This run uses the ASAP7 PDK with modified .lib files. The gates' delay, capacitance and power values were changed, so the results differ from those of the original ASAP7. The other PDK files (.lef, .gds, wire RC) are unchanged.

### config.mk
export PLATFORM = asap7
export DESIGN_NAME = bcd_display_mux_flat
export DESIGN_NICKNAME = d
export VERILOG_FILES = /design/src/rtl/bcd_display_mux_if.sv /design/src/rtl/bcd_display_mux.sv /design/src/flat_wrapper.sv
export SDC_FILE = /design/constraint.sdc
export NUM_CORES = 1
export LEC_CHECK = 0
export BUFFER_PORTS_ARGS = -buffer_cell BUFx2_ASAP7_75t_R
export CAP_MARGIN = 10
export CORE_ASPECT_RATIO = 0.8
export CORE_MARGIN = 1.5
export CORE_UTILIZATION = 45
export CORNER = TC
export CTS_CLUSTER_SIZE = 24
export DETAILED_ROUTE_END_ITERATION = 12
export GPL_ROUTABILITY_DRIVEN = 0
export MAX_ROUTING_LAYER = M5
export PLACE_DENSITY_LB_ADDON = 0.3
export SLEW_MARGIN = 0
export SYNTH_ARGS = -nofsm -noshare
export SYNTH_HDL_FRONTEND = slang
export SYNTH_SLANG_ARGS = --single-unit
export TC_NLDM_LIB_FILES = /design/modified/asap7sc7p5t_AO_RVT_TT_nldm_211120.lib /design/modified/asap7sc7p5t_INVBUF_RVT_TT_nldm_220122.lib /design/modified/asap7sc7p5t_OA_RVT_TT_nldm_211120.lib /design/modified/asap7sc7p5t_SIMPLE_RVT_TT_nldm_211120.lib /design/modified/asap7sc7p5t_SEQ_RVT_TT_nldm_220123.lib
### constraint.sdc
# times in ps, capacitances in fF
create_clock -name clk -period 320 [get_ports clk]
set_input_delay 32 -clock clk [delete_from_list [all_inputs] [get_ports clk]]
set_output_delay 32 -clock clk [all_outputs]
set_load 5 [all_outputs]
### src/rtl/bcd_display_mux_if.sv
// bcd_display_mux_if: request/status and display bundle for bcd_display_mux.
// master drives start/bin/en; slave returns busy/done/seg/an.
interface bcd_display_mux_if #(
   parameter int W      = 4,
   parameter int DIGITS = 2
);
   logic              start;
   logic [W-1:0]      bin;
   logic              en;
   logic              busy;
   logic              done;
   logic [6:0]        seg;
   logic [DIGITS-1:0] an;

   modport master (
      output start, bin, en,
      input  busy, done, seg, an
   );

   modport slave (
      input  start, bin, en,
      output busy, done, seg, an
   );
endinterface

### src/rtl/bcd_display_mux.sv
// bcd_display_mux: shift-and-add-3 binary-to-BCD plus scanned 7-seg driver.
// Build option GRAY_INPUT_EN: treat bin as Gray code and convert on load.
module bcd_display_mux #(
   parameter int W           = 4,
   parameter int DIGITS      = 2,
   parameter int REFRESH_DIV = 100000
) (
   input logic              clk,
   input logic              rst,
   bcd_display_mux_if.slave bus
);
   localparam int BW   = 4 * DIGITS;
   localparam int CNTW = $clog2(W + 1);
   localparam int IW   = (DIGITS > 1) ? $clog2(DIGITS) : 1;
   localparam int RW   = (REFRESH_DIV > 1) ? $clog2(REFRESH_DIV) : 1;

   localparam logic [1:0] S_IDLE  = 2'd0;
   localparam logic [1:0] S_SHIFT = 2'd1;
   localparam logic [1:0] S_LATCH = 2'd2;

   function automatic bit range_ok();
      longint unsigned p;
      p = 1;
      for (int i = 0; i < DIGITS; i++) p = p * 10;
      return p > ((64'd1 << W) - 64'd1);
   endfunction

   if (!range_ok()) begin : g_range_err
      $error("bcd_display_mux: DIGITS too small for W");
   end

   logic [1:0]        r_state;
   logic [W-1:0]      r_sh;
   logic [BW-1:0]     r_bcd;
   logic [CNTW-1:0]   r_cnt;
   logic [BW-1:0]     r_disp;
   logic [RW-1:0]     r_ref;
   logic [IW-1:0]     r_idx;
   logic [6:0]        r_seg;
   logic [DIGITS-1:0] r_an;

   logic [W-1:0]      w_bin;
   logic [BW-1:0]     w_adj;
   logic [BW-1:0]     w_bcd_nx;
   logic [W-1:0]      w_sh_nx;
   logic [3:0]        w_nib;
   logic [6:0]        w_dec;
   logic [DIGITS-1:0] w_onehot;

`ifdef GRAY_INPUT_EN
   // Gray to binary: each bit is the XOR of all Gray bits at or above it
   always_comb begin
      w_bin = '0;
      for (int i = 0; i < W; i++) w_bin[i] = ^(bus.bin >> i);
   end
`else
   assign w_bin = bus.bin;
`endif

   // add 3 to every BCD nibble that is 5 or more before the shift
   always_comb begin
      w_adj = r_bcd;
      for (int d = 0; d < DIGITS; d++) begin
         if (r_bcd[4*d +: 4] >= 4'd5)
            w_adj[4*d +: 4] = r_bcd[4*d +: 4] + 4'd3;
      end
   end

   assign {w_bcd_nx, w_sh_nx} = {w_adj, r_sh} << 1;

   // conversion FSM; the display only takes the finished result
   always_ff @(posedge clk or posedge rst) begin
      if (rst) begin
         r_state <= S_IDLE;
         r_sh    <= '0;
         r_bcd   <= '0;
         r_cnt   <= '0;
         r_disp  <= '0;
      end else begin
         unique case (r_state)
            S_IDLE: begin
               if (bus.start) begin
                  r_sh    <= w_bin;
                  r_bcd   <= '0;
                  r_cnt   <= CNTW'(W);
                  r_state <= S_SHIFT;
               end
            end
            S_SHIFT: begin
               r_bcd <= w_bcd_nx;
               r_sh  <= w_sh_nx;
               r_cnt <= r_cnt - CNTW'(1);
               if (r_cnt == CNTW'(1)) begin
                  r_disp  <= w_bcd_nx;
                  r_state <= S_LATCH;
               end
            end
            S_LATCH: r_state <= S_IDLE;
            default: r_state <= S_IDLE;
         endcase
      end
   end

   assign bus.busy = (r_state == S_SHIFT);
   assign bus.done = (r_state == S_LATCH);

   // free-running refresh counter steps the scanned digit
   always_ff @(posedge clk or posedge rst) begin
      if (rst) begin
         r_ref <= '0;
         r_idx <= '0;
      end else if (r_ref == RW'(REFRESH_DIV - 1)) begin
         r_ref <= '0;
         if (r_idx == IW'(DIGITS - 1))
            r_idx <= '0;
         else
            r_idx <= r_idx + IW'(1);
      end else begin
         r_ref <= r_ref + RW'(1);
      end
   end

   assign w_nib    = r_disp[r_idx*4 +: 4];
   assign w_onehot = DIGITS'(1) << r_idx;

   // active-low segment decode of the current digit
   always_comb begin
      w_dec = 7'b1111111;
      unique case (w_nib)
         4'd0:    w_dec = 7'b0000001;
         4'd1:    w_dec = 7'b1001111;
         4'd2:    w_dec = 7'b0010010;
         4'd3:    w_dec = 7'b0000110;
         4'd4:    w_dec = 7'b1001100;
         4'd5:    w_dec = 7'b0100100;
         4'd6:    w_dec = 7'b0100000;
         4'd7:    w_dec = 7'b0001111;
         4'd8:    w_dec = 7'b0000000;
         4'd9:    w_dec = 7'b0000100;
         default: w_dec = 7'b1111111;
      endcase
   end

   // register segments and anodes together so they never disagree
   always_ff @(posedge clk or posedge rst) begin
      if (rst) begin
         r_seg <= 7'b1111111;
         r_an  <= '1;
      end else begin
         r_seg <= w_dec;
         r_an  <= bus.en ? ~w_onehot : '1;
      end
   end

   assign bus.seg = r_seg;
   assign bus.an  = r_an;
endmodule

### src/flat_wrapper.sv
// flat-port wrapper written by rule: the top's interface ports become plain ports
module bcd_display_mux_flat 
#(
   parameter int W           = 4,
   parameter int DIGITS      = 2,
   parameter int REFRESH_DIV = 100000
)
  (clk, rst, bus_start, bus_bin, bus_en, bus_busy, bus_done, bus_seg, bus_an);
  bcd_display_mux_if #(.W(W), .DIGITS(DIGITS)) bus_i ();
  input logic clk;
  input logic rst;
  input wire logic [$bits(bus_i.start)-1:0] bus_start;
  input wire logic [$bits(bus_i.bin)-1:0] bus_bin;
  input wire logic [$bits(bus_i.en)-1:0] bus_en;
  output wire logic [$bits(bus_i.busy)-1:0] bus_busy;
  output wire logic [$bits(bus_i.done)-1:0] bus_done;
  output wire logic [$bits(bus_i.seg)-1:0] bus_seg;
  output wire logic [$bits(bus_i.an)-1:0] bus_an;
  assign bus_i.start = bus_start;
  assign bus_i.bin = bus_bin;
  assign bus_i.en = bus_en;
  assign bus_busy = bus_i.busy;
  assign bus_done = bus_i.done;
  assign bus_seg = bus_i.seg;
  assign bus_an = bus_i.an;
  bcd_display_mux #(.W(W), .DIGITS(DIGITS), .REFRESH_DIV(REFRESH_DIV)) u_core (.clk(clk), .rst(rst), .bus(bus_i));
endmodule
### asap7_excerpts/config.mk
# Some lines of asap7/config.mk
# A value set with ?= is a default, which the design's own settings replace.
export DONT_USE_CELLS          = *x1p*_ASAP7* *xp*_ASAP7*
export DONT_USE_CELLS          += SDF* ICG*
export MIN_ROUTING_LAYER       ?= M2
export MIN_CLK_ROUTING_LAYER   ?= M4
export MAX_ROUTING_LAYER       ?= M7
### asap7_excerpts/tech.lef
# Some lines of asap7/lef/asap7_tech_1x_201209.lef
LAYER M2
  TYPE ROUTING ;
  DIRECTION HORIZONTAL ;
  WIDTH 0.018 ;
  PITCH 0.045 0.036 ;
END M2
LAYER M3
  TYPE ROUTING ;
  DIRECTION VERTICAL ;
  PITCH 0.036 ;
  WIDTH 0.018 ;
END M3
LAYER M4
  TYPE ROUTING ;
  DIRECTION HORIZONTAL ;
  PITCH 0.048 ;
  WIDTH 0.024 ;
END M4
LAYER M5
  TYPE ROUTING ;
  DIRECTION VERTICAL ;
  PITCH 0.048 ;
  WIDTH 0.024 ;
END M5
LAYER M6
  TYPE ROUTING ;
  DIRECTION HORIZONTAL ;
  PITCH 0.064 ;
  WIDTH 0.032 ;
END M6
LAYER M7
  TYPE ROUTING ;
  DIRECTION VERTICAL ;
  PITCH 0.064 ;
  WIDTH 0.032 ;
  TYPE ROUTING ;
  DIRECTION VERTICAL ;
END M7
# Some lines of asap7/lef/asap7sc7p5t_28_R_1x_220121a.lef
SITE asap7sc7p5t
  CLASS CORE ;
  SIZE 0.054 BY 0.270 ;
END asap7sc7p5t
### asap7_excerpts/setRC.tcl
# Some lines of asap7/setRC.tcl
# Resistance in kohm and capacitance in fF, per um of wire. Final timing uses extracted values instead.
set_layer_rc -layer M2 -resistance 4.62311E-02 -capacitance 1.84542E-01
set_layer_rc -layer M3 -resistance 3.63251E-02 -capacitance 1.53955E-01
set_layer_rc -layer M4 -resistance 2.03083E-02 -capacitance 1.89434E-01
set_layer_rc -layer M5 -resistance 1.93005E-02 -capacitance 1.71593E-01
set_layer_rc -layer M6 -resistance 1.18619E-02 -capacitance 1.76146E-01
set_layer_rc -layer M7 -resistance 1.25311E-02 -capacitance 1.47030E-01
set_wire_rc -signal -resistance 3.23151E-02 -capacitance 1.73323E-01
set_wire_rc -clock -resistance 5.13971E-02 -capacitance 1.44549E-01
### asap7_excerpts/modified/cells.lib
/* modified .lib (not the original values) */
/* Excerpt of the modified library that the flow read. It holds, for a selection of cell families,
   the type with the most instances after synthesis of the first run. It also covers part of the
   worst setup path after synthesis of the first run. Delay tables are given for some arcs of that
   path, cut to the rows and columns near its slews and loads. Of an arc's conditions, only those
   that set its delay on the path are kept. The other tables are samples, cut to their first index
   points. All files have the units and conditions of the first. Other cells, attributes and tables
   are omitted. */
/* /design/modified/asap7sc7p5t_AO_RVT_TT_nldm_211120.lib (modified) */
library (asap7sc7p5t_AO_RVT_TT_nldm_211120) {
  delay_model : table_lookup;
  capacitive_load_unit (1,ff);
  leakage_power_unit : "1pW";
  time_unit : "1ps";
  voltage_unit : "1V";
  input_threshold_pct_fall : 50;
  input_threshold_pct_rise : 50;
  nom_voltage : 0.7;
  output_threshold_pct_fall : 50;
  output_threshold_pct_rise : 50;
  slew_lower_threshold_pct_fall : 10;
  slew_lower_threshold_pct_rise : 10;
  slew_upper_threshold_pct_fall : 90;
  slew_upper_threshold_pct_rise : 90;
  lu_table_template (delay_template_7x7_x1) {
    variable_1 : input_net_transition;
    variable_2 : total_output_net_capacitance;
  }
  power_lut_template (power_template_7x7_x1) {
    variable_1 : input_transition_time;
    variable_2 : total_output_net_capacitance;
  }
  cell (AO21x1_ASAP7_75t_R) {
    area : 0.08748;
    leakage_power () {
      value : 104.346;
    }
    pin (Y) {
      direction : output;
      function : "(A1 * A2) + (B)";
      timing () {
        related_pin : "A1";
        timing_sense : positive_unate;
        timing_type : combinational;
        cell_rise (delay_template_7x7_x1) {
          index_1 ("5, 10");
          index_2 ("0.72, 1.44");
          values ( \
            "13.1262, 15.7026", \
            "13.9984, 16.5735" \
          );
        }
      }
      internal_power () {
        related_pin : "B";
        when : "(!A1 * !A2)";
        rise_power (power_template_7x7_x1) {
          index_1 ("5, 10, 20");
          index_2 ("0.72, 1.44");
          values ( \
            "0.161715, 0.168202", \
            "0.155059, 0.161179", \
            "0.148538, 0.153696" \
          );
        }
      }
    }
    pin (A1) {
      direction : input;
      capacitance : 0.728393;
    }
    pin (A2) {
      direction : input;
      capacitance : 0.746726;
    }
    pin (B) {
      direction : input;
      capacitance : 0.747665;
    }
  }
}
/* /design/modified/asap7sc7p5t_INVBUF_RVT_TT_nldm_220122.lib (modified) */
library (asap7sc7p5t_INVBUF_RVT_TT_nldm_211120) {
  lu_table_template (delay_template_7x7_x1) {
    variable_1 : input_net_transition;
    variable_2 : total_output_net_capacitance;
  }
  cell (BUFx2_ASAP7_75t_R) {
    area : 0.0729;
    leakage_power () {
      value : 177.354;
    }
    pin (Y) {
      direction : output;
      function : "A";
    }
    pin (A) {
      direction : input;
      capacitance : 0.657163;
    }
  }
  cell (BUFx3_ASAP7_75t_R) {
    area : 0.08748;
    pin (Y) {
      direction : output;
      function : "A";
      timing () {
        related_pin : "A";
        timing_sense : positive_unate;
        timing_type : combinational;
        cell_fall (delay_template_7x7_x1) {
          index_1 ("10, 20");
          index_2 ("2.88, 5.76, 11.52");
          values ( \
            "18.3041, 21.648, 27.5866", \
            "21.5704, 24.8958, 30.6837" \
          );
        }
      }
    }
    pin (A) {
      direction : input;
      capacitance : 0.774396;
    }
  }
  cell (INVx1_ASAP7_75t_R) {
    area : 0.04374;
    leakage_power () {
      value : 84.9236;
    }
    pin (Y) {
      direction : output;
      function : "!A";
      timing () {
        related_pin : "A";
        timing_sense : negative_unate;
        timing_type : combinational;
        cell_rise (delay_template_7x7_x1) {
          index_1 ("5, 10");
          index_2 ("0.72, 1.44");
          values ( \
            "6.83808, 9.74284", \
            "8.61237, 11.4997" \
          );
        }
      }
    }
    pin (A) {
      direction : input;
      capacitance : 0.762511;
    }
  }
}
/* /design/modified/asap7sc7p5t_OA_RVT_TT_nldm_211120.lib (modified) */
library (asap7sc7p5t_OA_RVT_TT_nldm_211120) {
  lu_table_template (delay_template_7x7_x1) {
    variable_1 : input_net_transition;
    variable_2 : total_output_net_capacitance;
  }
  power_lut_template (power_template_7x7_x1) {
    variable_1 : input_transition_time;
    variable_2 : total_output_net_capacitance;
  }
  cell (OAI22x1_ASAP7_75t_R) {
    area : 0.1458;
    leakage_power () {
      value : 237.524;
    }
    pin (Y) {
      direction : output;
      function : "(!A1 * !A2) + (!B1 * !B2)";
      timing () {
        related_pin : "A1";
        timing_sense : negative_unate;
        timing_type : combinational;
        cell_rise (delay_template_7x7_x1) {
          index_1 ("5, 10, 20");
          index_2 ("0.72, 1.44, 2.88");
          values ( \
            "8.67224, 11.1549, 16.0023", \
            "9.71846, 12.2085, 17.0954", \
            "11.6362, 14.3537, 19.2679" \
          );
        }
      }
      internal_power () {
        related_pin : "B2";
        when : "(!A1 * A2 * !B1)";
        rise_power (power_template_7x7_x1) {
          index_1 ("5, 10, 20");
          index_2 ("0.72, 1.44");
          values ( \
            "0.428826, 0.429762", \
            "0.422037, 0.422201", \
            "0.416319, 0.418579" \
          );
        }
      }
    }
    pin (A1) {
      direction : input;
      capacitance : 0.95254;
    }
    pin (A2) {
      direction : input;
      capacitance : 1.0753;
    }
    pin (B1) {
      direction : input;
      capacitance : 0.871086;
    }
    pin (B2) {
      direction : input;
      capacitance : 0.998393;
    }
  }
}
/* /design/modified/asap7sc7p5t_SIMPLE_RVT_TT_nldm_211120.lib (modified) */
library (asap7sc7p5t_SIMPLE_RVT_TT_nldm_211120) {
  lu_table_template (delay_template_7x7_x1) {
    variable_1 : input_net_transition;
    variable_2 : total_output_net_capacitance;
  }
  cell (AND2x2_ASAP7_75t_R) {
    area : 0.08748;
    leakage_power () {
      value : 152.782;
    }
    pin (Y) {
      direction : output;
      function : "(A * B)";
    }
    pin (A) {
      direction : input;
      capacitance : 0.550992;
    }
    pin (B) {
      direction : input;
      capacitance : 0.600007;
    }
  }
  cell (AND2x4_ASAP7_75t_R) {
    area : 0.1458;
    pin (Y) {
      direction : output;
      function : "(A * B)";
      timing () {
        related_pin : "B";
        timing_sense : positive_unate;
        timing_type : combinational;
        cell_rise (delay_template_7x7_x1) {
          index_1 ("5, 10");
          index_2 ("2.88, 5.76");
          values ( \
            "17.5551, 20.9321", \
            "18.9682, 22.3336" \
          );
        }
      }
    }
    pin (A) {
      direction : input;
      capacitance : 1.16601;
    }
    pin (B) {
      direction : input;
      capacitance : 1.12452;
    }
  }
  cell (NAND2x1_ASAP7_75t_R) {
    area : 0.08748;
    leakage_power () {
      value : 128.642;
    }
    pin (Y) {
      direction : output;
      function : "(!A) + (!B)";
      timing () {
        related_pin : "A";
        timing_sense : negative_unate;
        timing_type : combinational;
        cell_rise (delay_template_7x7_x1) {
          index_1 ("5, 10, 20");
          index_2 ("0.72, 1.44");
          values ( \
            "9.44316, 12.1406", \
            "11.0042, 13.7901", \
            "14.3331, 17.0666" \
          );
        }
      }
    }
    pin (A) {
      direction : input;
      capacitance : 0.92087;
    }
    pin (B) {
      direction : input;
      capacitance : 0.921008;
    }
  }
  cell (NOR2x1_ASAP7_75t_R) {
    area : 0.08748;
    leakage_power () {
      value : 77.9597;
    }
    pin (Y) {
      direction : output;
      function : "(!A * !B)";
      timing () {
        related_pin : "A";
        timing_sense : negative_unate;
        timing_type : combinational;
        cell_rise (delay_template_7x7_x1) {
          index_1 ("5, 10");
          index_2 ("0.72, 1.44, 2.88");
          values ( \
            "10.8255, 14.098, 20.545", \
            "12.5793, 15.8777, 22.3581" \
          );
        }
      }
    }
    pin (A) {
      direction : input;
      capacitance : 0.941278;
    }
    pin (B) {
      direction : input;
      capacitance : 0.956149;
    }
  }
  cell (OR3x1_ASAP7_75t_R) {
    area : 0.08748;
    leakage_power () {
      value : 100.762;
    }
    pin (Y) {
      direction : output;
      function : "(A) + (B) + (C)";
    }
    pin (A) {
      direction : input;
      capacitance : 0.780792;
    }
    pin (B) {
      direction : input;
      capacitance : 0.730042;
    }
    pin (C) {
      direction : input;
      capacitance : 0.730419;
    }
  }
  cell (OR5x1_ASAP7_75t_R) {
    area : 0.11664;
    pin (Y) {
      direction : output;
      function : "(A) + (B) + (C) + (D) + (E)";
      timing () {
        related_pin : "A";
        timing_sense : positive_unate;
        timing_type : combinational;
        cell_fall (delay_template_7x7_x1) {
          index_1 ("40, 80, 160");
          index_2 ("2.88, 5.76");
          values ( \
            "41.9384, 50.8483", \
            "48.921, 57.8469", \
            "58.7951, 67.7509" \
          );
        }
      }
    }
    pin (A) {
      direction : input;
      capacitance : 0.681993;
    }
    pin (B) {
      direction : input;
      capacitance : 0.61996;
    }
    pin (C) {
      direction : input;
      capacitance : 0.617768;
    }
    pin (D) {
      direction : input;
      capacitance : 0.6186;
    }
    pin (E) {
      direction : input;
      capacitance : 0.667846;
    }
  }
  cell (TIEHIx1_ASAP7_75t_R) {
    area : 0.04374;
    leakage_power () {
      value : 1.04343;
    }
    pin (H) {
      direction : output;
      function : "1";
    }
  }
  cell (XOR2x2_ASAP7_75t_R) {
    area : 0.16038;
    leakage_power () {
      value : 306.298;
    }
    pin (Y) {
      direction : output;
      function : "(A * !B) + (!A * B)";
      timing () {
        related_pin : "B";
        timing_sense : negative_unate;
        timing_type : combinational;
        when : "A";
        cell_rise (delay_template_7x7_x1) {
          index_1 ("10, 20, 40");
          index_2 ("1.44, 2.88, 5.76");
          values ( \
            "27.7627, 30.8331, 36.0899", \
            "30.5689, 33.6389, 38.9113", \
            "35.3287, 38.452, 43.721" \
          );
        }
      }
    }
    pin (A) {
      direction : input;
      capacitance : 0.856378;
    }
    pin (B) {
      direction : input;
      capacitance : 0.903989;
    }
  }
}
/* /design/modified/asap7sc7p5t_SEQ_RVT_TT_nldm_220123.lib (modified) */
library (asap7sc7p5t_SEQ_RVT_TT_nldm_220123) {
  lu_table_template (delay_template_7x7) {
    variable_1 : input_net_transition;
    variable_2 : total_output_net_capacitance;
  }
  power_lut_template (passive_power_template_7x1) {
    variable_1 : input_transition_time;
  }
  cell (DFFASRHQNx1_ASAP7_75t_R) {
    area : 0.37908;
    leakage_power () {
      value : 406.863;
    }
    pin (QN) {
      direction : output;
      function : "IQN";
      timing () {
        related_pin : "CLK";
        timing_sense : non_unate;
        timing_type : rising_edge;
        cell_fall (delay_template_7x7) {
          index_1 ("5, 10");
          index_2 ("2.88, 5.76");
          values ( \
            "83.348, 100", \
            "85.4923, 102.144" \
          );
        }
      }
    }
    pin (CLK) {
      direction : input;
      capacitance : 0.421238;
      internal_power () {
        when : "(!D * !RESETN * !SETN * !QN)";
        rise_power (passive_power_template_7x1) {
          index_1 ("5, 10, 20");
          values ( \
            "0.269684, 0.266749, 0.26182" \
          );
        }
      }
    }
    pin (D) {
      direction : input;
      capacitance : 0.511128;
    }
    pin (RESETN) {
      direction : input;
      capacitance : 0.673209;
    }
    pin (SETN) {
      direction : input;
      capacitance : 0.9823;
    }
    ff (IQN,IQNN) {
      clear : "!SETN";
      clocked_on : "CLK";
      next_state : "!D";
      preset : "!RESETN";
    }
  }
}
Results with the modified .lib:
# == The excerpt's cells in the synthesized netlist of the first run ==
# synth_cell_usage
lib_cell,count,total_area_um2
DFFASRHQNx1,52,19.712
INVx1,37,1.618
AO21x1,20,1.750
AND2x2,17,1.487
NAND2x1,14,1.225
OAI22x1,12,1.750
OR3x1,9,0.787
XOR2x2,8,1.283
BUFx2,5,0.364
OR5x1,2,0.233
NOR2x1,2,0.175
AND2x4,1,0.146
BUFx3,1,0.087
TIEHIx1,1,0.044
types not in the excerpt (12),58,6.357
total,239,37.019

# == Worst setup path after synthesis of the first run, arc by arc ==
# No wires, ideal clock.
# synth_launch
kind,register -> register
launch_clock_arrival_ps,0.0
# synth_arcs
lib_cell,pins,edges,in_slew_ps,fanout,output_load_fF,arc_delay_ps,t_out_ps
DFFASRHQNx1,CLK->QN,rise->fall,0.0,5,3.80,86.5,86.5
OR5x1,A->Y,fall->fall,54.6,5,3.70,47.0,133.5
OR5x1,D->Y,fall->fall,27.6,1,0.77,36.7,170.2
BUFx3,A->Y,fall->fall,12.5,8,5.80,22.5,192.7
OR4x1,D->Y,fall->fall,15.7,2,1.51,31.9,224.6
XOR2x2,B->Y,fall->rise,15.0,1,1.12,28.5,253.1
AND2x4,B->Y,rise->rise,9.4,1,0.51,16.0,269.2
# synth_path_end
t_arrival_ps,269.2
required_time_ps,297.1
setup_slack_ps,27.9

Results with the modified .lib:
==> impl_metrics.env, run 1 <==
export IMPL_ys_ff_latch=52
export IMPL_post_dp_cell_area_sq_um=42.43
export IMPL_drtAntennaViolNets=0
export IMPL_cts_buffers=5
export IMPL_status="completed"
export IMPL_worstSetupPathType="flip-flop to flip-flop"
export IMPL_worst_pin_slew_ps=89.04
export IMPL_clockBufferDepth=2
export IMPL_wirelength_um=551
export IMPL_grt_pass1_vias=2145
export IMPL_rows=29
export IMPL_first_iter_violations=42
export IMPL_die_area_sq_um=146.0
export IMPL_skew_ps=5.757
export IMPL_synth_cells=239
export IMPL_max_freq_ghz=3.324
export IMPL_maxCapViolCount=0
export IMPL_hold_violations=0
export IMPL_yosysWarnings=1
export IMPL_fin_ws_ps=19.17
export IMPL_cp_arrival_ps=337
export IMPL_multi_input_area_sq_um=15.12
export IMPL_grt_max_degree=35
export IMPL_place_hpwl_um=408.7
export IMPL_fill_cells=422
export IMPL_die_y_um=11.11
export IMPL_syn_to_final_growth_pct=18.27
export IMPL_ios=19
export IMPL_hp_class="input pin to asynchronous set/reset pin"
export IMPL_avgSynthCellArea_sq_um=0.1549
export IMPL_dr_wl_m3_um=267
export IMPL_grt_overflow_total=0
export IMPL_ff_latch_area_sq_um=19.71
export IMPL_yosysUniqueCellTypes=26
export IMPL_wl_per_cell_um=1.431
export IMPL_period_share_pct=94.01
export IMPL_setup_viol=0
export IMPL_cp_end_kind="flip-flop"
export IMPL_drcViolationCount=0
export IMPL_fp_dieW_um=13.14
export IMPL_required_ps=356
export IMPL_power_leakage_uw=0.03596
export IMPL_setup_tns_ps=0
export IMPL_critPathMaxFanout=8
export IMPL_root_buffer="BUFx2"
export IMPL_path_clk_slew_ps=39
export IMPL_clkLatencyLatePin_ps=53
export IMPL_grt_pass1_wl_um=954
export IMPL_final_area_sq_um=43.78
export IMPL_cts_tree="done"
export IMPL_portBuffers=18
export IMPL_avgViaCountPerCell=6.055
export IMPL_fin_nets=334
export IMPL_critPathLaunchType="flip-flop"
export IMPL_seq_area_frac_synth_pct=53.25
export IMPL_drtPass1Iterations=2
export IMPL_wl_m4_um=31
export IMPL_rsz0062_at_grt="no"
export IMPL_drv_slew=0
export IMPL_powerDensity_mw_per_mm2=17910
export IMPL_clock_sinks=52
export IMPL_initial_utilization_pct=46.82
export IMPL_grtUsageTotal_pct=6.325
export IMPL_htreeDepth=2
export IMPL_syn_area_sq_um=37.02
export IMPL_peakVddDrop_v=0.005958
export IMPL_core_sq_um=79.07
export IMPL_drt_m2_wl_um=240
export IMPL_place_ws_ps=26.82
export IMPL_relSlewSlack_pct=72.18
export IMPL_drive_gt1_share_pct=28.13
export IMPL_vias=2331
export IMPL_fin_crit_ps=300.8
export IMPL_n_antenna_cell=0
[worst max-delay path, stage by stage (launching register included)]
cell	delay, ps
DFFASRHQNx1	95
OR5x1	51
OR5x1	57
OR4x1	36
XOR2x2	29
AND2x4	16
[per-stage QoR]
step / power (uW) / instances / hold slack [ps] / utilization (%)
after global placement: 694.6 / 367 / 40.32 / 53.66
after global routing: 815.1 / 385 / 3.982 / 55.38
after floorplan: 647.2 / 290 / 23.63 / -
after detailed placement: 697.8 / 367 / 40.40 / 53.66
after CTS: 788.7 / 385 / 5.063 / 55.38
final: 784.0 / 385 / 6.235 / 55.38
[placed cells by master (no fill, tap or decap)]
master	n
XNOR2x2	3
OAI21x1	8
BUFx2	33
OR2x2	5
XOR2x2	8
AND2x2	17
OA211x2	1
NOR2x1	2
AOI21x1	8
OR4x1	6
OR5x1	2
NAND2x1	14
OA21x2	12
AND2x4	1
AO21x1	20
OAI22x1	12
NAND3x1	1
AND4x1	2
OR3x1	9
BUFx5	1
INVx3	3
DFFASRHQNx1	52
AND3x1	6
INVx2	1
INVx1	36
TIEHIx1	52
BUFx3	7
AO22x1	5
[final timing paths]
path | endpoint | startpoint | slack, ps | cells past startpoint
max | u_core.r_ref[16] | u_core.r_ref[2] | 19 | 5
min | u_core.r_bcd[1] | rst | 6 | 4
max reg2reg | u_core.r_ref[16] | u_core.r_ref[2] | 19 | 5
min reg2reg | u_core.r_disp[4] | u_core.r_disp[4] | 61 | 1
max in group asynchronous | u_core.r_ref[9] | rst | 218 | 5
min in group clk | u_core.r_sh[0] | bus_bin[0] | 8 | 4
[per-layer routing]
metal	share of wire, %	GRT usage, %	up-vias
M1	-	-	915
M2	44	11.28	1325
M3	48	9.452	81
M4	5.6	1.670	10
M5	2.0	1.328	0
M6	0	-	0
M7	0	-	-
[cell usage after synthesis]
master	number	area share, %
AND2x2	17	4.0
AND2x4	1	0.39
AND3x1	6	1.4
AND4x1	2	0.55
AO21x1	20	4.7
AO22x1	5	1.8
AOI21x1	8	2.5
BUFx2	5	0.98
BUFx3	1	0.24
DFFASRHQNx1	52	53
INVx1	37	4.4
INVx3	1	0.20
NAND2x1	14	3.3
NAND3x1	1	0.43
NOR2x1	2	0.47
OA211x2	1	0.32
OA21x2	12	3.3
OAI21x1	8	2.5
OAI22x1	12	4.7
OR2x2	5	1.2
OR3x1	9	2.1
OR4x1	6	1.7
OR5x1	2	0.63
TIEHIx1	1	0.12
XNOR2x2	3	1.3
XOR2x2	8	3.5
[flip-flops by register name, indices dropped and copies added, names as in the netlist]
name	count
u_core.bus.an	2
u_core.bus.seg	7
u_core.r_bcd	8
u_core.r_cnt	3
u_core.r_disp	8
u_core.r_idx	1
u_core.r_ref	17
u_core.r_sh	4
u_core.r_state	2
[what timing repair did]
item                      4_1_cts  5_1_grt
setup buffers                   0        0
hold endpoints to repair       24        0
resized for setup               0        0
hold buffers                   10        0
[power breakdown]
part           switching [uW]  internal [uW]
registers                49.1            235
clock network            59.0           32.7
logic                     193            215
[cell type report]
class                      instances  area share [%]
timing repair buffer              35           6.061
tie                               52           5.195
clock buffer                       6           1.099
inverter                          38           3.896
tap                               58           3.863
clock inverter                     2          0.3330
multi-input combinational        142           34.53
sequential                        52           45.02
[cells by family after synthesis]
| logic type | count (synthesis) | synth area share (%) |
|---|---|---|
| compound gates | 66 | 19.89 |
| simple gates | 65 | 16.19 |
| flops | 52 | 53.25 |
| buf+inv | 44 | 5.790 |
| xor+xnor | 11 | 4.766 |
| other cells | 1 | 0.1182 |
No activity file was read; power rests on OpenSTA's default activity.
==> inputs of run 2 (changes only) <==
--- a/config.mk
+++ b/config.mk
@@ -9,12 +9,11 @@
 export CAP_MARGIN = 10
 export CORE_ASPECT_RATIO = 0.8
 export CORE_MARGIN = 1.5
-export CORE_UTILIZATION = 45
+export CORE_UTILIZATION = 50
 export CORNER = TC
 export CTS_CLUSTER_SIZE = 24
 export DETAILED_ROUTE_END_ITERATION = 12
 export GPL_ROUTABILITY_DRIVEN = 0
-export MAX_ROUTING_LAYER = M5
 export PLACE_DENSITY_LB_ADDON = 0.3
 export SLEW_MARGIN = 0
 export SYNTH_ARGS = -nofsm -noshare
Results with the modified .lib:
==> run 2 against run 1 <==
Hold slack gained 0.71 ps. Total power down 0.33%. Wire length increased by 1.8%. Critical path depth did not move. Combinational power hardly changed. Clock skew shrank 0.20 ps. Non-clock buffer count is 2 lower. Count of clock-buffer cells in the layout stayed put. Register-to-register slack hardly changed. Global-route usage down 0.85 points. Largest power group unchanged.
==> impl_metrics.env, run 2 (synthesis results as in run 1) <==
export IMPL_hp_class="input pin to asynchronous set/reset pin"
export IMPL_grt_pass1_wl_um=991
export IMPL_clock_sinks=52
export IMPL_fin_crit_ps=302.2
export IMPL_worstSetupPathType="flip-flop to flip-flop"
export IMPL_cts_tree="done"
export IMPL_top_regs="u_core.r_ref: 17 flops, u_core.r_bcd: 8 flops, u_core.r_disp: 8 flops"
export IMPL_top_register="u_core.r_ref"
export IMPL_cts_repair_resized=0
export IMPL_period_share_pct=94.43
export IMPL_grt_pass1_vias=2244
export IMPL_critPathMaxFanout=8
export IMPL_root_buffer="BUFx2"
export IMPL_skew_ps=5.559
export IMPL_critPathLaunchType="flip-flop"
export IMPL_initial_utilization_pct=51.23
export IMPL_drive_gt1_share_pct=27.47
export IMPL_cts_buffers=5
export IMPL_grt_max_degree=33
export IMPL_drt_m2_wl_um=224
export IMPL_n_antenna_cell=0
export IMPL_fin_nets=332
export IMPL_drv_slew=0
export IMPL_clockBufferDepth=2
export IMPL_largest_register_ff_count=17
export IMPL_fp_dieW_um=12.62
export IMPL_avgViaCountPerCell=6.095
export IMPL_ios=19
export IMPL_crit_chain="OR5x1 -> OR5x1 -> OR4x1 -> XOR2x2 -> AND2x4"
export IMPL_maxCapViolCount=0
export IMPL_syn_to_final_growth_pct=17.56
export IMPL_first_iter_violations=71
export IMPL_relSlewSlack_pct=56.13
export IMPL_wl_per_cell_um=1.476
export IMPL_place_hpwl_um=413.1
export IMPL_post_dp_cell_area_sq_um=42.37
export IMPL_portBuffers=18
export IMPL_cp_common_cell="OR5x1"
export IMPL_dr_wl_m3_um=290
export IMPL_grt_overflow_total=0
export IMPL_max_freq_ghz=3.309
export IMPL_final_area_sq_um=43.52
export IMPL_cp_end_kind="flip-flop"
export IMPL_required_ps=354
export IMPL_cp_startpoint="u_core.r_ref[2]"
export IMPL_place_ws_ps=27.53
export IMPL_drtPass1Iterations=2
export IMPL_cp_top_family="simple AND/OR/NAND/NOR gates"
export IMPL_r2r_start="u_core.r_ref[2]"
export IMPL_wirelength_um=561
export IMPL_status="completed"
export IMPL_vias=2316
export IMPL_die_y_um=10.70
export IMPL_htreeDepth=2
export IMPL_clkLatencyLatePin_ps=52
export IMPL_peakVddDrop_v=0.005560
export IMPL_power_leakage_uw=0.03570
export IMPL_cp_slowest_cell="DFFASRHQNx1"
export IMPL_fin_ws_ps=17.82
export IMPL_wl_m4_um=35
export IMPL_path_clk_slew_ps=39
export IMPL_cp_slowest_stage_delay_ps=94
export IMPL_hold_violations=0
export IMPL_drtAntennaViolNets=0
export IMPL_cp_arrival_ps=336
export IMPL_layout_common_cells="DFFASRHQNx1 (52), TIEHIx1 (52), INVx1 (36)"
export IMPL_crit_buf_inv=0
export IMPL_core_sq_um=72.26
export IMPL_grtUsageTotal_pct=5.473
export IMPL_setup_tns_ps=0
export IMPL_drcViolationCount=0
export IMPL_setup_viol=0
export IMPL_worst_pin_slew_ps=140.4
export IMPL_die_area_sq_um=135.0
export IMPL_p_total_uw=781.4
export IMPL_powerDensity_mw_per_mm2=17950
export IMPL_rsz0062_at_grt="no"
export IMPL_rows=28
==> run 2: changes by cell type in the layout (fill, tap and decap cells not counted) <==
cell / previous run / this run
INVx4: 0 / 1
INVx3: 3 / 1
BUFx2: 33 / 31
==> run 2: cell type report <==
cell class	instances	area [sq um]
multi-input combinational	142	15.12
tie	52	2.274
sequential	52	19.71
clock buffer	6	0.4811
inverter	38	1.706
clock inverter	1	0.08748
tap	56	1.633
fill	386	28.74
timing repair buffer	33	2.508
==> run 2: report_power, final <==
group / internal [uW] / total (uW) / switching [uW] / leakage (uW)
combinational: 215 / 409 / 195 / 0.0228
clock: 31.1 / 87.5 / 56.4 / 0.000813
sequential: 235 / 284 / 49.0 / 0.0121
total: 481 / 781 / 300 / 0.0357
==> run 2: worst paths after layout <==
path	end	slack, ps	cells past startpoint
setup / recovery	u_core.r_ref[16]	18	5
hold / removal	u_core.r_cnt[0]	7	3
setup reg to reg	u_core.r_ref[16]	18	5
hold reg to reg	u_core.r_disp[4]	61	1
max in group asynchronous	u_core.r_bcd[0]	219	4
min in group clk	u_core.r_sh[2]	9	4
==> run 2: routing by layer <==
metal  part of all wire [%]  up-vias  track usage, %
M7                        0        -               0
M6                        0        0               0
M5                      1.8        0           1.218
M4                      6.2       15           1.883
M3                       52       64           11.68
M2                       40     1327           11.71
M1                        -      910               -
==> run 2: stage by stage <==
stage                     hold slack [ps]  utilization, %  instances
after detailed placement            40.92           58.64        365
after global placement              40.68           58.64        365
final                               6.946           60.23        380
after global routing                7.939           60.23        380
after CTS                           2.116           60.13        379
after floorplan                     23.63               -        290
==> run 2: tightest hold or removal path: cells and delay by family <==
family | cells | cell delay, ps
buf+inv | 3 | 80
==> run 2: repair_timing <==
action | 4_1_cts | 5_1_grt
endpoints found under the hold margin | 28 | 2
hold buffers | 7 | 1
setup buffers | 0 | 0
==> inputs of run 3 (changes only) <==
--- a/config.mk
+++ b/config.mk
@@ -5,6 +5,7 @@
 export SDC_FILE = /design/constraint.sdc
 export NUM_CORES = 1
 export LEC_CHECK = 0
+export ABC_AREA = 1
 export BUFFER_PORTS_ARGS = -buffer_cell BUFx2_ASAP7_75t_R
 export CAP_MARGIN = 10
 export CORE_ASPECT_RATIO = 0.8
Results with the modified .lib:
==> run 3 against run 2 <==
Area after synthesis up 13%. Fmax rose by 3.1%. Die area grew 9.7%. Sequential cell count did not move. Combinational power decreased by 4.9%. Wire length increased by 12%. Clock skew up 0.10 ps. First-iteration DRC count decreased by 59%. Sequential share of layout area fell by 4.5 points. Sequential power down 4%. Hold slack got worse by 4.4 ps. Register-to-register slack improved by 9 ps. Critical endpoint is now u_core.r_disp[1].
==> impl_metrics.env, run 3 <==
export IMPL_grtUsageTotal_pct=5.432
export IMPL_critPathLaunchType="flip-flop"
export IMPL_clock_sinks=52
export IMPL_powerDensity_mw_per_mm2=15580
export IMPL_cp_top_family="simple AND/OR/NAND/NOR gates"
export IMPL_cp_slowest_cell="DFFASRHQNx1"
export IMPL_wirelength_um=631
export IMPL_drtAntennaViolNets=0
export IMPL_grt_max_degree=38
export IMPL_avgSynthCellArea_sq_um=0.1436
export IMPL_htreeDepth=2
export IMPL_synth_most_common_cell="DFFASRHQNx1"
export IMPL_max_freq_ghz=3.413
export IMPL_syn_to_final_growth_pct=15.37
export IMPL_cts_buffers=5
export IMPL_drcViolationCount=0
export IMPL_setup_tns_ps=0
export IMPL_n_antenna_cell=0
export IMPL_die_area_sq_um=148.1
export IMPL_cp_arrival_ps=324
export IMPL_syn_area_sq_um=41.93
export IMPL_cts_hold_buf=8
export IMPL_core_sq_um=79.91
export IMPL_ys_ff_latch=52
export IMPL_drv_slew=0
export IMPL_place_ws_ps=26.78
export IMPL_grt_overflow_total=0
export IMPL_cts_tree="done"
export IMPL_fin_nets=385
export IMPL_top_register="u_core.r_ref"
export IMPL_peakVddDrop_v=0.007703
export IMPL_largest_register_ff_count=17
export IMPL_required_ps=351
export IMPL_fin_crit_ps=293.0
export IMPL_place_hpwl_um=487.9
export IMPL_synth_cells=292
export IMPL_ff_latch_area_sq_um=19.71
export IMPL_setup_viol=0
export IMPL_synth_top_area_share_pct=47.01
export IMPL_postCtsSetupBuffers=0
export IMPL_crit_chain="NOR2x2 -> INVx5 -> NOR2x2 -> INVx1 -> AND2x2 -> AOI21x1"
export IMPL_synth_main_ff_cell="DFFASRHQNx1"
export IMPL_skew_ps=5.661
export IMPL_yosysUniqueCellTypes=32
export IMPL_clockBufferDepth=2
export IMPL_async_flop_share_pct=100.0
export IMPL_root_buffer="BUFx2"
export IMPL_synth_area_top_cells="DFFASRHQNx1 (47%), NOR2x1 (7.9%), NAND2x1 (6.5%)"
export IMPL_top_regs="u_core.r_ref: 17 flops, u_core.r_bcd: 8 flops, u_core.r_disp: 8 flops"
export IMPL_die_y_um=11.19
export IMPL_rows=29
export IMPL_fill_cells=432
export IMPL_clkLatencyLatePin_ps=51
export IMPL_status="completed"
export IMPL_worst_pin_slew_ps=164.3
export IMPL_cp_startpoint="u_core.r_state[0]"
export IMPL_fp_dieW_um=13.24
export IMPL_layout_common_cells="DFFASRHQNx1 (52), TIEHIx1 (52), INVx1 (40)"
export IMPL_ios=19
export IMPL_critPathMaxFanout=12
export IMPL_ys_top_cells_by_count="DFFASRHQNx1 (52), INVx1 (41), NOR2x1 (38)"
export IMPL_hold_violations=0
export IMPL_yosysTopAreaCell="DFFASRHQNx1"
export IMPL_grt_pass1_vias=2359
export IMPL_path_clk_slew_ps=38
export IMPL_first_iter_violations=29
export IMPL_cts_repair_resized=0
export IMPL_fin_ws_ps=26.96
export IMPL_rsz0062_at_grt="no"
export IMPL_relSlewSlack_pct=48.67
export IMPL_vias=2618
export IMPL_maxCapViolCount=0
export IMPL_yosysWarnings=1
export IMPL_multi_input_area_sq_um=19.51
export IMPL_seq_area_frac_synth_pct=47.01
export IMPL_wl_per_cell_um=1.447
export IMPL_crit_buf_inv=2
export IMPL_drtPass1Iterations=2
export IMPL_hp_class="input pin to flip-flop"
export IMPL_period_share_pct=91.57
export IMPL_avgViaCountPerCell=6.005
export IMPL_worstSetupPathType="flip-flop to flip-flop"
export IMPL_cp_slowest_stage_delay_ps=104
export IMPL_cp_common_cell="NOR2x2"
export IMPL_grt_pass1_wl_um=1070
export IMPL_initial_utilization_pct=52.47
export IMPL_hold_slack_ps=2.521
export IMPL_portBuffers=18
export IMPL_cp_end_kind="flip-flop"
export IMPL_power_leakage_uw=0.04021
export IMPL_drive_gt1_share_pct=24.07
export IMPL_worst_hold_startpoint="bus_en"
export IMPL_r2r_start="u_core.r_state[0]"
export IMPL_post_route_util_pct=60.54
run 3: path summary, 6_finish.rpt:
kind,endpoint,slack [ps],cells after the start
max,u_core.r_disp[1],27,6
min,u_core.bus.an[1],3,4
max reg2reg,u_core.r_disp[1],27,6
min reg2reg,u_core.r_disp[0],62,1
max in group asynchronous,u_core.r_ref[1],202,4
min in group asynchronous,u_core.r_ref[14],14,3
run 3: layer usage:
| layer | wire [um] | track usage (%) | up-vias |
|---|---|---|---|
| M3 | 282 | 9.900 | 106 |
| M5 | 6 | 1.007 | 0 |
| M7 | 0 | 0 | - |
| M4 | 56 | 1.977 | 9 |
| M2 | 285 | 13.66 | 1459 |
| M1 | - | - | 1044 |
| M6 | 0 | 0 | 0 |
run 3: power by group:
group | switching (uW) | total (uW) | internal, uW
clock | 54.6 | 90.9 | 36.2
sequential | 43.1 | 274 | 230
combinational | 193 | 389 | 197
run 3: per-stage QoR:
| step | std cells | cell area (sq um) | total power, uW |
|---|---|---|---|
| global route | 436 | 48.38 | 780.0 |
| global placement | 420 | 47.17 | 664.1 |
| detailed placement | 420 | 47.17 | 668.2 |
| floorplan | 343 | 44.16 | 616.4 |
| finish | 436 | 48.38 | 753.8 |
| CTS | 436 | 48.38 | 758.0 |
run 3: worst reg2reg max path, stage by stage (launching register included):
cell and delay [ps]:
DFFASRHQNx1 104, NOR2x2 42, INVx5 19, NOR2x2 39
INVx1 35, AND2x2 29, AOI21x1 9
run 3: cells by family after synthesis:
logic type / Yosys count / synth area share [%]
flops: 52 / 47.01
buf+inv: 50 / 6.363
other cells: 1 / 0.1043
compound gates: 54 / 14.50
xor+xnor: 16 / 6.120
simple gates: 118 / 25.59
fa+ha+maj: 1 / 0.3129
run 3: final cells by class:
cell class	count	area share (%)
Timing Repair Buffer	33	5.184
Tie cell	52	4.702
Clock buffer	8	1.296
Sequential cell	52	40.75
Multi-Input combinational cell	189	40.33
Inverter	44	4.250
Tap cell	58	3.496
